<file path="src/rtl/vga_overlay_regs.sv">
// ============================================================================
// Module   : vga_overlay_regs
// Purpose  : Field register bank, cursor blink highlight and PS/2 arrow overlay.
// Revision : 1.0 - initial parametrised release
// ============================================================================
`default_nettype none

module vga_overlay_regs #(
  parameter int             NUM_FIELDS  = 9,
  parameter logic [7:0]     PORT_BASE   = 8'h02,
  parameter logic [7:0]     PTR_PORT    = 8'h0E,
  parameter int             SEL_OFFSET  = 2,
  parameter logic [11:0]    HL_COLOR    = 12'hF00,
  parameter logic [11:0]    BG_COLOR    = 12'h000,
  parameter logic [11:0]    FG_COLOR    = 12'hFFF,
  parameter int             BLINK_W     = 24,
  parameter bit             BLINK_EN    = 1'b1,
  parameter logic [159:0]   ARROW_RECTS = {
    10'd480, 10'd520, 10'd60,  10'd100,   // up
    10'd480, 10'd520, 10'd120, 10'd160,   // down
    10'd530, 10'd570, 10'd90,  10'd130,   // right
    10'd430, 10'd470, 10'd90,  10'd130    // left
  }
) (
  input  logic                    CLK,
  input  logic                    RST,
  input  logic                    WRITE_STROBE,
  input  logic [7:0]              POR_ID,
  input  logic [7:0]              OUT_PORT,
  input  logic                    KEY_STROBE,
  input  logic [7:0]              KEY_CODE,
  input  logic [9:0]              ADDRH,
  input  logic [9:0]              ADDRV,
  input  logic [4:0]              SELECTOR,
  input  logic [11:0]             COLOR_IN,
  output logic [8*NUM_FIELDS-1:0] FIELDS_OUT,
  output logic [7:0]              POINTER,
  output logic [3:0]              KEY_HELD,
  output logic [11:0]             RGB
);

  localparam logic [7:0] c_num_fields = 8'(NUM_FIELDS);
  localparam logic [0:0] S_IDLE  = 1'b0;
  localparam logic [0:0] S_BREAK = 1'b1;

  logic [7:0]         r_ptr;
  logic [BLINK_W-1:0] r_blink;
  logic [0:0]         r_state;
  logic [0:0]         w_state_nxt;
  logic [3:0]         r_held;
  logic [3:0]         w_held_nxt;
  logic [3:0]         w_key_arrow;
  logic [3:0]         w_in_rect;
  logic               w_ptr_wr;
  logic               w_ptr_valid;
  logic [8:0]         w_sel_lo;
  logic [8:0]         w_sel;
  logic               w_cursor_hit;
  logic               w_arrow_hit;
  logic               w_blink_on;
  logic [11:0]        r_rgb;

  assign w_ptr_wr = WRITE_STROBE && (POR_ID == PTR_PORT);

  // ---------------------------------------------------------------- fields
  for (genvar i = 0; i < NUM_FIELDS; i++) begin : g_field
    logic [7:0] r_field;
    always_ff @(posedge CLK or negedge RST) begin
      if (!RST)
        r_field <= 8'h00;
      else if (WRITE_STROBE && (POR_ID == 8'(PORT_BASE + i)))
        r_field <= OUT_PORT;
    end
    assign FIELDS_OUT[8*i +: 8] = r_field;
  end

  // Pointer write restarts the blink so the new cursor shows at once.
  always_ff @(posedge CLK or negedge RST) begin
    if (!RST) begin
      r_ptr   <= 8'h00;
      r_blink <= '0;
    end else begin
      if (w_ptr_wr)
        r_ptr <= OUT_PORT;
      if (w_ptr_wr)
        r_blink <= '0;
      else
        r_blink <= r_blink + 1'b1;
    end
  end

  // ---------------------------------------------------------------- key FSM
  always_comb begin
    w_key_arrow = 4'b0000;
    case (KEY_CODE)
      8'h75:   w_key_arrow = 4'b1000;
      8'h72:   w_key_arrow = 4'b0100;
      8'h74:   w_key_arrow = 4'b0010;
      8'h6B:   w_key_arrow = 4'b0001;
      default: w_key_arrow = 4'b0000;
    endcase
  end

  always_ff @(posedge CLK or negedge RST) begin
    if (!RST) begin
      r_state <= S_IDLE;
      r_held  <= 4'b0000;
    end else begin
      r_state <= w_state_nxt;
      r_held  <= w_held_nxt;
    end
  end

  always_comb begin
    w_state_nxt = r_state;
    if (KEY_STROBE) begin
      case (r_state)
        S_IDLE:  w_state_nxt = (KEY_CODE == 8'hF0) ? S_BREAK : S_IDLE;
        S_BREAK: w_state_nxt = (KEY_CODE == 8'hE0) ? S_BREAK : S_IDLE;
        default: w_state_nxt = S_IDLE;
      endcase
    end
  end

  always_comb begin
    w_held_nxt = r_held;
    if (KEY_STROBE) begin
      if (r_state == S_IDLE)
        w_held_nxt = r_held | w_key_arrow;
      else
        w_held_nxt = r_held & ~w_key_arrow;
    end
  end

  // ---------------------------------------------------------------- pixel path
  for (genvar j = 0; j < 4; j++) begin : g_rect
    assign w_in_rect[j] = (ADDRH >= ARROW_RECTS[40*j+30 +: 10]) &&
                          (ADDRH <= ARROW_RECTS[40*j+20 +: 10]) &&
                          (ADDRV >= ARROW_RECTS[40*j+10 +: 10]) &&
                          (ADDRV <= ARROW_RECTS[40*j    +: 10]);
  end

  assign w_arrow_hit  = (|(w_in_rect & r_held)) && (COLOR_IN == FG_COLOR);
  assign w_ptr_valid  = (r_ptr != 8'h00) && (r_ptr <= c_num_fields);
  // Pointer k selects field k-1, whose first digit is SEL_OFFSET + 2(k-1).
  assign w_sel_lo     = 9'(SEL_OFFSET) + {r_ptr, 1'b0} - 9'd2;
  assign w_sel        = {4'b0000, SELECTOR};
  assign w_blink_on   = !BLINK_EN || !r_blink[BLINK_W-1];
  assign w_cursor_hit = w_ptr_valid && w_blink_on && (COLOR_IN != BG_COLOR) &&
                        ((w_sel == w_sel_lo) || (w_sel == w_sel_lo + 9'd1));

  always_ff @(posedge CLK or negedge RST) begin
    if (!RST)
      r_rgb <= 12'h000;
    else if (w_arrow_hit || w_cursor_hit)
      r_rgb <= HL_COLOR;
    else
      r_rgb <= COLOR_IN;
  end

  assign POINTER  = r_ptr;
  assign KEY_HELD = r_held;
  assign RGB      = r_rgb;

endmodule

`default_nettype wire
</file>
<file path="config.mk">
export PLATFORM = asap7
export DESIGN_NAME = vga_overlay_regs
export DESIGN_NICKNAME = d
export VERILOG_FILES = /design/src/rtl/vga_overlay_regs.sv
export SDC_FILE = /design/constraint.sdc
export NUM_CORES = 1
export LEC_CHECK = 0
export BUFFER_PORTS_ARGS = -buffer_cell BUFx2_ASAP7_75t_R
export CORE_ASPECT_RATIO = 1.25
export CORE_UTILIZATION = 25
export CORNER = WC
export CTS_CLUSTER_SIZE = 24
export DETAILED_ROUTE_END_ITERATION = 10
export GPL_ROUTABILITY_DRIVEN = 0
export PLACE_DENSITY = 0.55
export SYNTH_ARGS = -nofsm -noshare
export SYNTH_HDL_FRONTEND = slang
export SYNTH_SLANG_ARGS = --single-unit
</file>
<file path="constraint.sdc">
# times in ps, capacitances in fF
create_clock -name CLK -period 640 [get_ports CLK]
set_input_delay 96 -clock CLK [delete_from_list [all_inputs] [get_ports CLK]]
set_output_delay 96 -clock CLK [all_outputs]
set_load 0.5 [all_outputs]
</file>
==> impl_metrics.yaml, run 1 <==
cts:
  root_buffer: "BUFx4"
  htreeDepth: 4
  cts.reportedPaths.clkPinSlew_ps: 21
  worstSkewPairLatency_ps: 124
  cts_tree: "done"
  cts_made_buffers: 17
  cts_resized: 0
  clkSinkCount: 121
  cts_buffer_depth: 2
floorplanning:
  rows: 76
  coreArea_sq_um: 339
  initial_core_util: 0.254
  die_x_um: 18.6
  io_pins: 161
  dieArea_sq_um: 423
  dieHeight_um: 22.7
pwr:
  peakVddDrop_v: 0.00128
  p_clk_frac: 0.423
  power_switching_share: 0.276
  p_per_area_mw_per_mm2: 3900
  intPower_w: 0.000313
  p_leak_nw: 1110
  seqPwrFrac: 0.417
  comb_power_share: 0.160
  switching_power_w: 0.000120
final_layout:
  drive_gt1_frac: 0.304
  synthToLayoutAreaGrowth_pct: 29.2
  final_nets: 964
  n_antenna_cell: 0
  final_common_cell: "BUFx2"
  layout_common_cells: "BUFx2, DFFASRHQNx1, TIEHIx1"
  fin_cells: 1063
  final_area_sq_um: 111
sta:
  setup_tns_ps: 0
  max-slew-margin-rel: 0.301
  period_share: 0.850
  worst_slew_pin_slew_ps: 224
  slew_viol_final: 0
  rsz0062_at_grt: "false"
  setup_viol: 0
  hold_viol_final: 0
  clock_skew_ps: 6.70
  fmax_mhz: 1840
  fin_hold_ws_ps: 12.7
  fin_crit_ps: 544
critical_path:
  rr_endpoint: "r_blink[23]"
  worst_setup_path_end_kind: "register"
  path_delay_family: "simple AND/OR/NAND/NOR gates"
  r2r_cells: 5
  worstPathCellList: "OR5x1 -> OR5x1 -> OR4x1 -> XOR2x2 -> AND2x4"
  critical_path_buf_inv_count: 0
  slowest_stage: "OR5x1"
  r2r_slack_ps: 96
  critPathMaxFanout: 12
  cp.required_ps: 731
  r2r_start: "r_blink[0]"
  critPathKind: "register to register"
  cp-start-kind: "register"
  critPathMaxStageDelay_ps: 129
  crit_top_cell: "OR5x1"
  worstPathArrival_ps: 635
route:
  dr_wl_m3_um: 1000
  routed_wirelength_um: 2080
  drc_errors: 0
  drtIter0Drc: 135
  wl_m4_um: 177
  viasPerCell: 5.98
  wire_per_inst_um: 1.96
  routed.top_layer: "M5"
  wl_m2_um: 802
  ant_nets: 0
  drt_first_pass_iters: 3
  via_count: 6361
synthesis:
  syn_area_per_cell_sq_um: 0.140
  synth_area_sq_um: 86.1
  synth_top_area_cell: "DFFASRHQNx1"
  netlist.area_leader.share: 0.533
  synth_seq_area_share: 0.533
  synth_cell_types: 25
  yosys_warnings: 1
  ys_ff_latch: 121
  synth_cells: 617
  synth.area.top_cells: "DFFASRHQNx1, NAND2x1, INVx1"
placement:
  post_dp_cell_area_sq_um: 105
  place_inst: 1019
  io_buffers: 159
  hpwl_um: 1490
flow_run:
  max-cap-violations: 0
hold_path:
  min_path_cells: 3
  min_path_type: "input pin to register"
  min_to: "r_state"
  hp-start: "KEY_STROBE"
run_status:
  status: "complete, no violations"
global_routing:
  grt_use_total: 0.0612
  grt_pass1_wl_um: 3190
  grt_max_degree: 56
  overflow: 0
  grt_pass1_vias: 6188
[registers in the layout, summed over array words and instances (netlist names)]
name	cells
RGB	12
r_state	1
r_blink	24
POINTER	8
KEY_HELD	4
g_field.r_field	72
[cell families after synthesis]
logic type                count (synthesis)  synth area share
xor gates and xnor gates                  5           0.00931
other                                     1          0.000508
DFF                                     121             0.533
buffers and inverters                   152            0.0882
AOI/OAI and AO/OA                       112             0.129
and+or+nand+nor                         226             0.240
[stage by stage]
step,utilization,setup slack [ps],total power (W)
3_5_place_dp,0.311,101,0.000253
2_1_floorplan,-,124,0.000225
5_1_grt,0.328,84.0,0.000451
4_1_cts,0.328,95.9,0.000439
3_3_place_gp,0.311,103,0.000252
6_report,0.328,95.9,0.000433
[tightest hold or removal path, cell delays in order]
cell,delay [ps]
BUFx2,23
OA21x2,28
AOI21x1,12
[metal layers]
metal	up-vias	global-route usage
M1	2428	-
M6	0	0
M3	319	0.122
M2	3510	0.130
M7	-	0
M4	104	0.0272
M5	0	0.0218
[synth_stat cells]
| library cell | number |
|---|---|
| AND2x4 | 1 |
| DFFASRHQNx1 | 121 |
| AND3x1 | 26 |
| AO21x1 | 49 |
| OAI21x1 | 3 |
| INVx1 | 120 |
| TIEHIx1 | 1 |
| NAND2x1 | 66 |
| NOR2x1 | 48 |
| OA21x2 | 47 |
| OR3x1 | 26 |
| AND5x1 | 4 |
| AND4x1 | 17 |
| BUFx2 | 31 |
| XOR2x2 | 5 |
| OR5x1 | 8 |
| OA22x2 | 1 |
| OA211x2 | 3 |
| AND2x2 | 3 |
| AO221x1 | 3 |
| OR4x1 | 16 |
| AOI211x1 | 1 |
| OR2x2 | 11 |
| BUFx3 | 1 |
| AOI21x1 | 5 |
[how the worst max path moves through the flow]
stage / startpoint / end / slack (ps) / cells past startpoint
final: r_blink[0] / r_blink[23] / 96 / 5
after global routing: r_blink[0] / r_blink[23] / 84 / 5
after CTS: r_blink[0] / r_blink[23] / 96 / 5
after detailed placement: r_blink[0] / r_blink[23] / 101 / 5
after global placement: r_blink[0] / r_blink[23] / 103 / 5
after floorplan: r_blink[0] / r_blink[23] / 124 / 6
[power by group through the flow]
stage	sequential (W)	combinational [W]	clock, W
after global placement	0.000184	0.0000685	0
after CTS	0.000181	0.0000703	0.000188
after floorplan	0.000182	0.0000434	0
final	0.000181	0.0000694	0.000183
after detailed placement	0.000184	0.0000691	0
after global routing	0.000182	0.0000744	0.000195
[layout make-up]
cell class | count | area [sq um]
multi-input combinational | 343 | 32.6
tap | 152 | 4.43
sequential | 121 | 45.9
tie | 121 | 5.29
clock inverter | 9 | 0.787
timing repair buffer | 175 | 12.9
clock buffer | 22 | 4.10
inverter | 120 | 5.25
fill | 1693 | 228
[repair_timing]
| item | in CTS | in global routing |
|---|---|---|
| setup buffers | 0 | 0 |
| setup endpoints to repair | 0 | 0 |
| hold endpoints to repair | 20 | 1 |
| hold buffers | 12 | 1 |
No activity file was read; power rests on OpenSTA's default activity.
==> run 2, diff against run 1 <==
==> constraint.sdc (replaced) <==
# times in ps, capacitances in fF
create_clock -name CLK -period 640 [get_ports CLK]
set_input_delay 32 -clock CLK [delete_from_list [all_inputs] [get_ports CLK]]
set_output_delay 32 -clock CLK [all_outputs]
set_load 0.5 [all_outputs]
==> run 2 against run 1 <==
Compared with the run above: first-iteration DRC count increased by 11%; non-clock buffer count is 56 higher; clock power rose by 7%; sequential power barely moved; worst hold slack got worse by 7.7 ps; register-to-register slack lost 4 ps; utilization is 1.3 points higher; clock-buffer cell count up 5; clock skew grew 0.56 ps; maximum frequency is 0.75% lower.
==> impl_metrics.yaml, run 2 (synthesis results as in run 1) <==
cts:
  htreeDepth: 4
  cts_tree: "done"
  cts_made_buffers: 17
  cts_hold_buf: 67
  cts_buffer_depth: 2
  root_buffer: "BUFx4"
  post-cts-setup-buffers: 0
  worstSkewPairLatency_ps: 123
  cts.reportedPaths.clkPinSlew_ps: 22
  clkSinkCount: 121
global_routing:
  grt_pass1_wl_um: 3280
  grt_use_total: 0.0628
  grt_max_degree: 62
  overflow: 0
  grt_pass1_vias: 6341
route:
  drc_errors: 0
  drtIter0Drc: 150
  viasPerCell: 5.92
  drt_first_pass_iters: 4
  ant_nets: 0
  routed_wirelength_um: 2160
  via_count: 6618
  wire_per_inst_um: 1.93
placement:
  hpwl_um: 1480
  dp_slack_ps: 94.8
  io_buffers: 159
critical_path:
  worstPathArrival_ps: 638
  cp-start-kind: "register"
  worst_setup_path_end_kind: "register"
  r2r_slack_ps: 92
  critPathKind: "register to register"
  cp.required_ps: 730
  r2r_start: "r_blink[0]"
  rr_endpoint: "r_blink[23]"
  critPathMaxFanout: 12
  r2r_cells: 5
final_layout:
  drive_gt1_frac: 0.344
  final_common_cell: "BUFx2"
  n_antenna_cell: 0
  largest_reg_flops: 72
  synthToLayoutAreaGrowth_pct: 34.4
  layout_common_cells: "BUFx2, DFFASRHQNx1, TIEHIx1"
  seqCellArea_sq_um: 45.9
  regMostFlops: "g_field.r_field"
  final_nets: 1020
  multiInputGateArea_sq_um: 32.6
  nFillCells: 1705
floorplanning:
  die_x_um: 18.6
  rows: 76
  initial_core_util: 0.254
  dieHeight_um: 22.7
  dieArea_sq_um: 423
  coreArea_sq_um: 339
  io_pins: 161
sta:
  postLayoutSetupSlackWorst_ps: 91.8
  worst_slew_pin_slew_ps: 227
  max-slew-margin-rel: 0.290
  period_share: 0.857
  setup_tns_ps: 0
  hold_viol_final: 0
  clock_skew_ps: 7.27
  fin_hold_ws_ps: 4.98
  rsz0062_at_grt: "false"
  fmax_mhz: 1820
  slew_viol_final: 0
  setup_viol: 0
  fin_crit_ps: 548
flow_run:
  max-cap-violations: 0
hold_path:
  min_path_cells: 3
  min_path_type: "input pin to register"
  min_to: "g_field[4].r_field[6]"
  hp-start: "OUT_PORT[6]"
pwr:
  peakVddDrop_v: 0.00181
  p_per_area_mw_per_mm2: 3900
  p_leak_nw: 1170
run_status:
  status: "complete, no violations"
run 2: cell count changes in the layout (fill, tap and decap cells not counted):
| cell | delta |
|---|---|
| INVx5 | +1 |
| BUFx10 | +3 |
| INVx3 | -3 |
| BUFx8 | +2 |
| INVx4 | -3 |
| INVx6 | -1 |
| BUFx2 | +56 |
run 2: through the flow:
step                cell area [sq um]  total power (W)  utilization  instances
floorplan                        91.3         0.000225            -        737
global placement                  105         0.000252        0.311       1018
detailed placement                105         0.000252        0.311       1018
CTS                               116         0.000457        0.341       1115
global route                      116         0.000468        0.341       1118
finish                            116         0.000452        0.341       1118
run 2: worst max path at each step:
stage / from / end / slack, ps / depth (start not counted)
3_3_place_gp: r_blink[0] / r_blink[23] / 99 / 5
3_5_place_dp: r_blink[0] / r_blink[23] / 95 / 5
4_1_cts: r_blink[0] / r_blink[23] / 92 / 5
2_1_floorplan: r_blink[0] / r_blink[23] / 124 / 6
6_report: r_blink[0] / r_blink[23] / 92 / 5
5_1_grt: r_blink[0] / r_blink[23] / 79 / 5
run 2: where the power goes:
part            total, W  switching (W)  internal, W
registers       0.000180      0.0000123     0.000168
clock network   0.000196      0.0000708     0.000125
logic          0.0000748      0.0000336    0.0000405
total           0.000452       0.000117     0.000334
run 2: cell type report:
class / instances / area share
clock buffer: 27 / 0.0428
clock inverter: 3 / 0.00252
inverter: 120 / 0.0453
multi-input combinational: 343 / 0.282
sequential: 121 / 0.396
tap: 152 / 0.0383
tie: 121 / 0.0457
timing repair buffer: 231 / 0.147
run 2: per-layer routing:
metal / track usage / routed length (um) / vias up
M6: 0 / 0 / 0
M1: - / - / 2539
M2: 0.133 / 826 / 3631
M7: 0 / 0 / -
M5: 0.0233 / 106 / 0
M4: 0.0256 / 181 / 108
M3: 0.126 / 1050 / 340
run 2: critical path, cell delays in order (launching register included):
cell and delay (ps):
DFFASRHQNx1 115, OR5x1 106, OR5x1 131, OR4x1 79
XOR2x2 56, AND2x4 26
==> run 3, diff against run 2 <==
==> config.mk (replaced) <==
export PLATFORM = asap7
export DESIGN_NAME = vga_overlay_regs
export DESIGN_NICKNAME = d
export VERILOG_FILES = /design/src/rtl/vga_overlay_regs.sv
export SDC_FILE = /design/constraint.sdc
export NUM_CORES = 1
export LEC_CHECK = 0
export CORE_ASPECT_RATIO = 1.25
export CORE_UTILIZATION = 25
export CORNER = WC
export CTS_CLUSTER_SIZE = 24
export DETAILED_ROUTE_END_ITERATION = 10
export DONT_BUFFER_PORTS = 1
export GPL_ROUTABILITY_DRIVEN = 0
export PLACE_DENSITY = 0.51
export REMOVE_ABC_BUFFERS = 1
export SYNTH_ARGS = -nofsm -noshare
export SYNTH_HDL_FRONTEND = slang
export SYNTH_SLANG_ARGS = --single-unit
==> run 3 against run 2 <==
Compared with the run above: combinational power down 15%; flip-flop and latch count unchanged; clock-buffer cell count down 3; total power down 3.9%; clock skew up 3.5 ps; worst hold slack better by 0.12 ps; critical path depth unchanged; critical endpoint unchanged.
==> impl_metrics.yaml, run 3 (synthesis results as in run 1) <==
run_status:
  status: "complete, no violations"
cts:
  cts_tree: "done"
  cts_buffer_depth: 2
  root_buffer: "BUFx4"
  worstSkewPairLatency_ps: 126
  htreeDepth: 4
  clkSinkCount: 121
  cts_made_buffers: 17
  post-cts-setup-buffers: 0
  cts.reportedPaths.clkPinSlew_ps: 23
final_layout:
  final_nets: 920
  drive_gt1_frac: 0.267
  synthToLayoutAreaGrowth_pct: 25.7
  layout_common_cells: "BUFx2, DFFASRHQNx1, TIEHIx1"
  largest_reg_flops: 72
  n_antenna_cell: 0
  regMostFlops: "g_field.r_field"
  final_common_cell: "BUFx2"
floorplanning:
  dieArea_sq_um: 423
  die_x_um: 18.6
  coreArea_sq_um: 339
  dieHeight_um: 22.7
  rows: 76
  io_pins: 161
  initial_core_util: 0.254
global_routing:
  grt_pass1_vias: 6092
  grt_use_total: 0.0640
  overflow: 0
  grt_max_degree: 122
  grt_pass1_wl_um: 3290
critical_path:
  worstPathArrival_ps: 634
  cp-start-kind: "register"
  path_delay_family: "simple AND/OR/NAND/NOR gates"
  worstPathCellList: "OR5x1 -> OR5x1 -> OR4x1 -> XOR2x2 -> AND2x4"
  cp.required_ps: 729
  critPathMaxFanout: 11
  cp_num_cells: 5
  worst_setup_path_end_kind: "register"
  r2r_start: "r_blink[0]"
  critPathKind: "register to register"
  r2r_cells: 5
  crit_top_cell: "OR5x1"
  critical_path_buf_inv_count: 0
  slowest_stage: "OR5x1"
  critPathLaunch: "r_blink[0]"
  critPathMaxStageDelay_ps: 123
placement:
  io_buffers: 0
  hpwl_um: 1400
route:
  ant_nets: 0
  viasPerCell: 6.27
  routed_wirelength_um: 2200
  wire_per_inst_um: 2.17
  drc_errors: 0
  drtIter0Drc: 89
  via_count: 6375
  drt_first_pass_iters: 4
sta:
  setup_viol: 0
  fmax_mhz: 1830
  clock_skew_ps: 10.7
  period_share: 0.852
  fin_crit_ps: 545
  hold_viol_final: 0
  worst_slew_pin_slew_ps: 258
  max-slew-margin-rel: 0.193
  setup_tns_ps: 0
  rsz0062_at_grt: "false"
  slew_viol_final: 0
hold_path:
  min_path_cells: 3
  min_path_type: "input pin to register"
  hp-start: "POR_ID[2]"
pwr:
  peakVddDrop_v: 0.00149
  p_total_w: 0.000434
  p_per_area_mw_per_mm2: 4010
  p_leak_nw: 1050
flow_run:
  max-cap-violations: 0
## run 3: cell count changes in the layout (fill, tap and decap cells not counted), sizes merged
| cell | change |
|---|---|
| BUF | -103 |
| INV | +2 |
## run 3: path summary, 6_finish.rpt
check / end / slack [ps]
worst min-delay path: g_field[6].r_field[6] / 5
worst max-delay path: r_blink[23] / 95
min in group asynchronous: g_field[2].r_field[2] / 22
worst min register to register: r_blink[19] / 85
worst max register to register: r_blink[23] / 95
max in group asynchronous: r_blink[13] / 529
## run 3: per-layer routing
metal	routed length, um	vias up	part of all wire	GRT usage
M1	-	2338	-	-
M2	850	3565	0.39	0.137
M3	1040	386	0.47	0.126
M4	221	86	0.10	0.0322
M5	93	0	0.042	0.0191
M6	0	0	0	0
M7	0	-	0	0
## run 3: report_power, final
part | switching [W] | leakage, nW | total (W) | internal [W]
Combinational | 0.0000292 | 613 | 0.0000635 | 0.0000336
Sequential | 0.0000129 | 334 | 0.000181 | 0.000168
Clock | 0.0000716 | 99.5 | 0.000189 | 0.000118
Total | 0.000114 | 1050 | 0.000434 | 0.000319
## run 3: what timing repair did
action / CTS / global route
hold buffers: 115 / 14
setup endpoints to repair: 0 / 0
endpoints found under the hold margin: 218 / 27
## run 3: through the flow
stage	hold WS [ps]	setup slack, ps	std cells	area [sq um]	utilization
after floorplan	3.75	122	705	89.0	-
after global placement	7.27	110	859	93.6	0.276
after detailed placement	7.31	107	859	93.6	0.276
after CTS	0.0779	101	1003	107	0.316
after global routing	1.94	85.4	1017	108	0.319
final	5.10	95.0	1017	108	0.319
## run 3: worst reg2reg max path: cells and delay by family (launching register included)
kind	cells	stage delay, ps
and+or+nand+nor	4	336
xor gates and xnor gates	1	56
DFF	1	115
## run 3: layout make-up
class / count / area (sq um)
clock buffers: 24 / 4.58
multi-input cells: 343 / 32.6
well taps: 152 / 4.43
clock inverters: 5 / 0.408
flip-flops and latches: 121 / 45.9
fillers: 1581 / 231
repair buffers: 131 / 9.77
inverters: 120 / 5.25
tie cells: 121 / 5.29
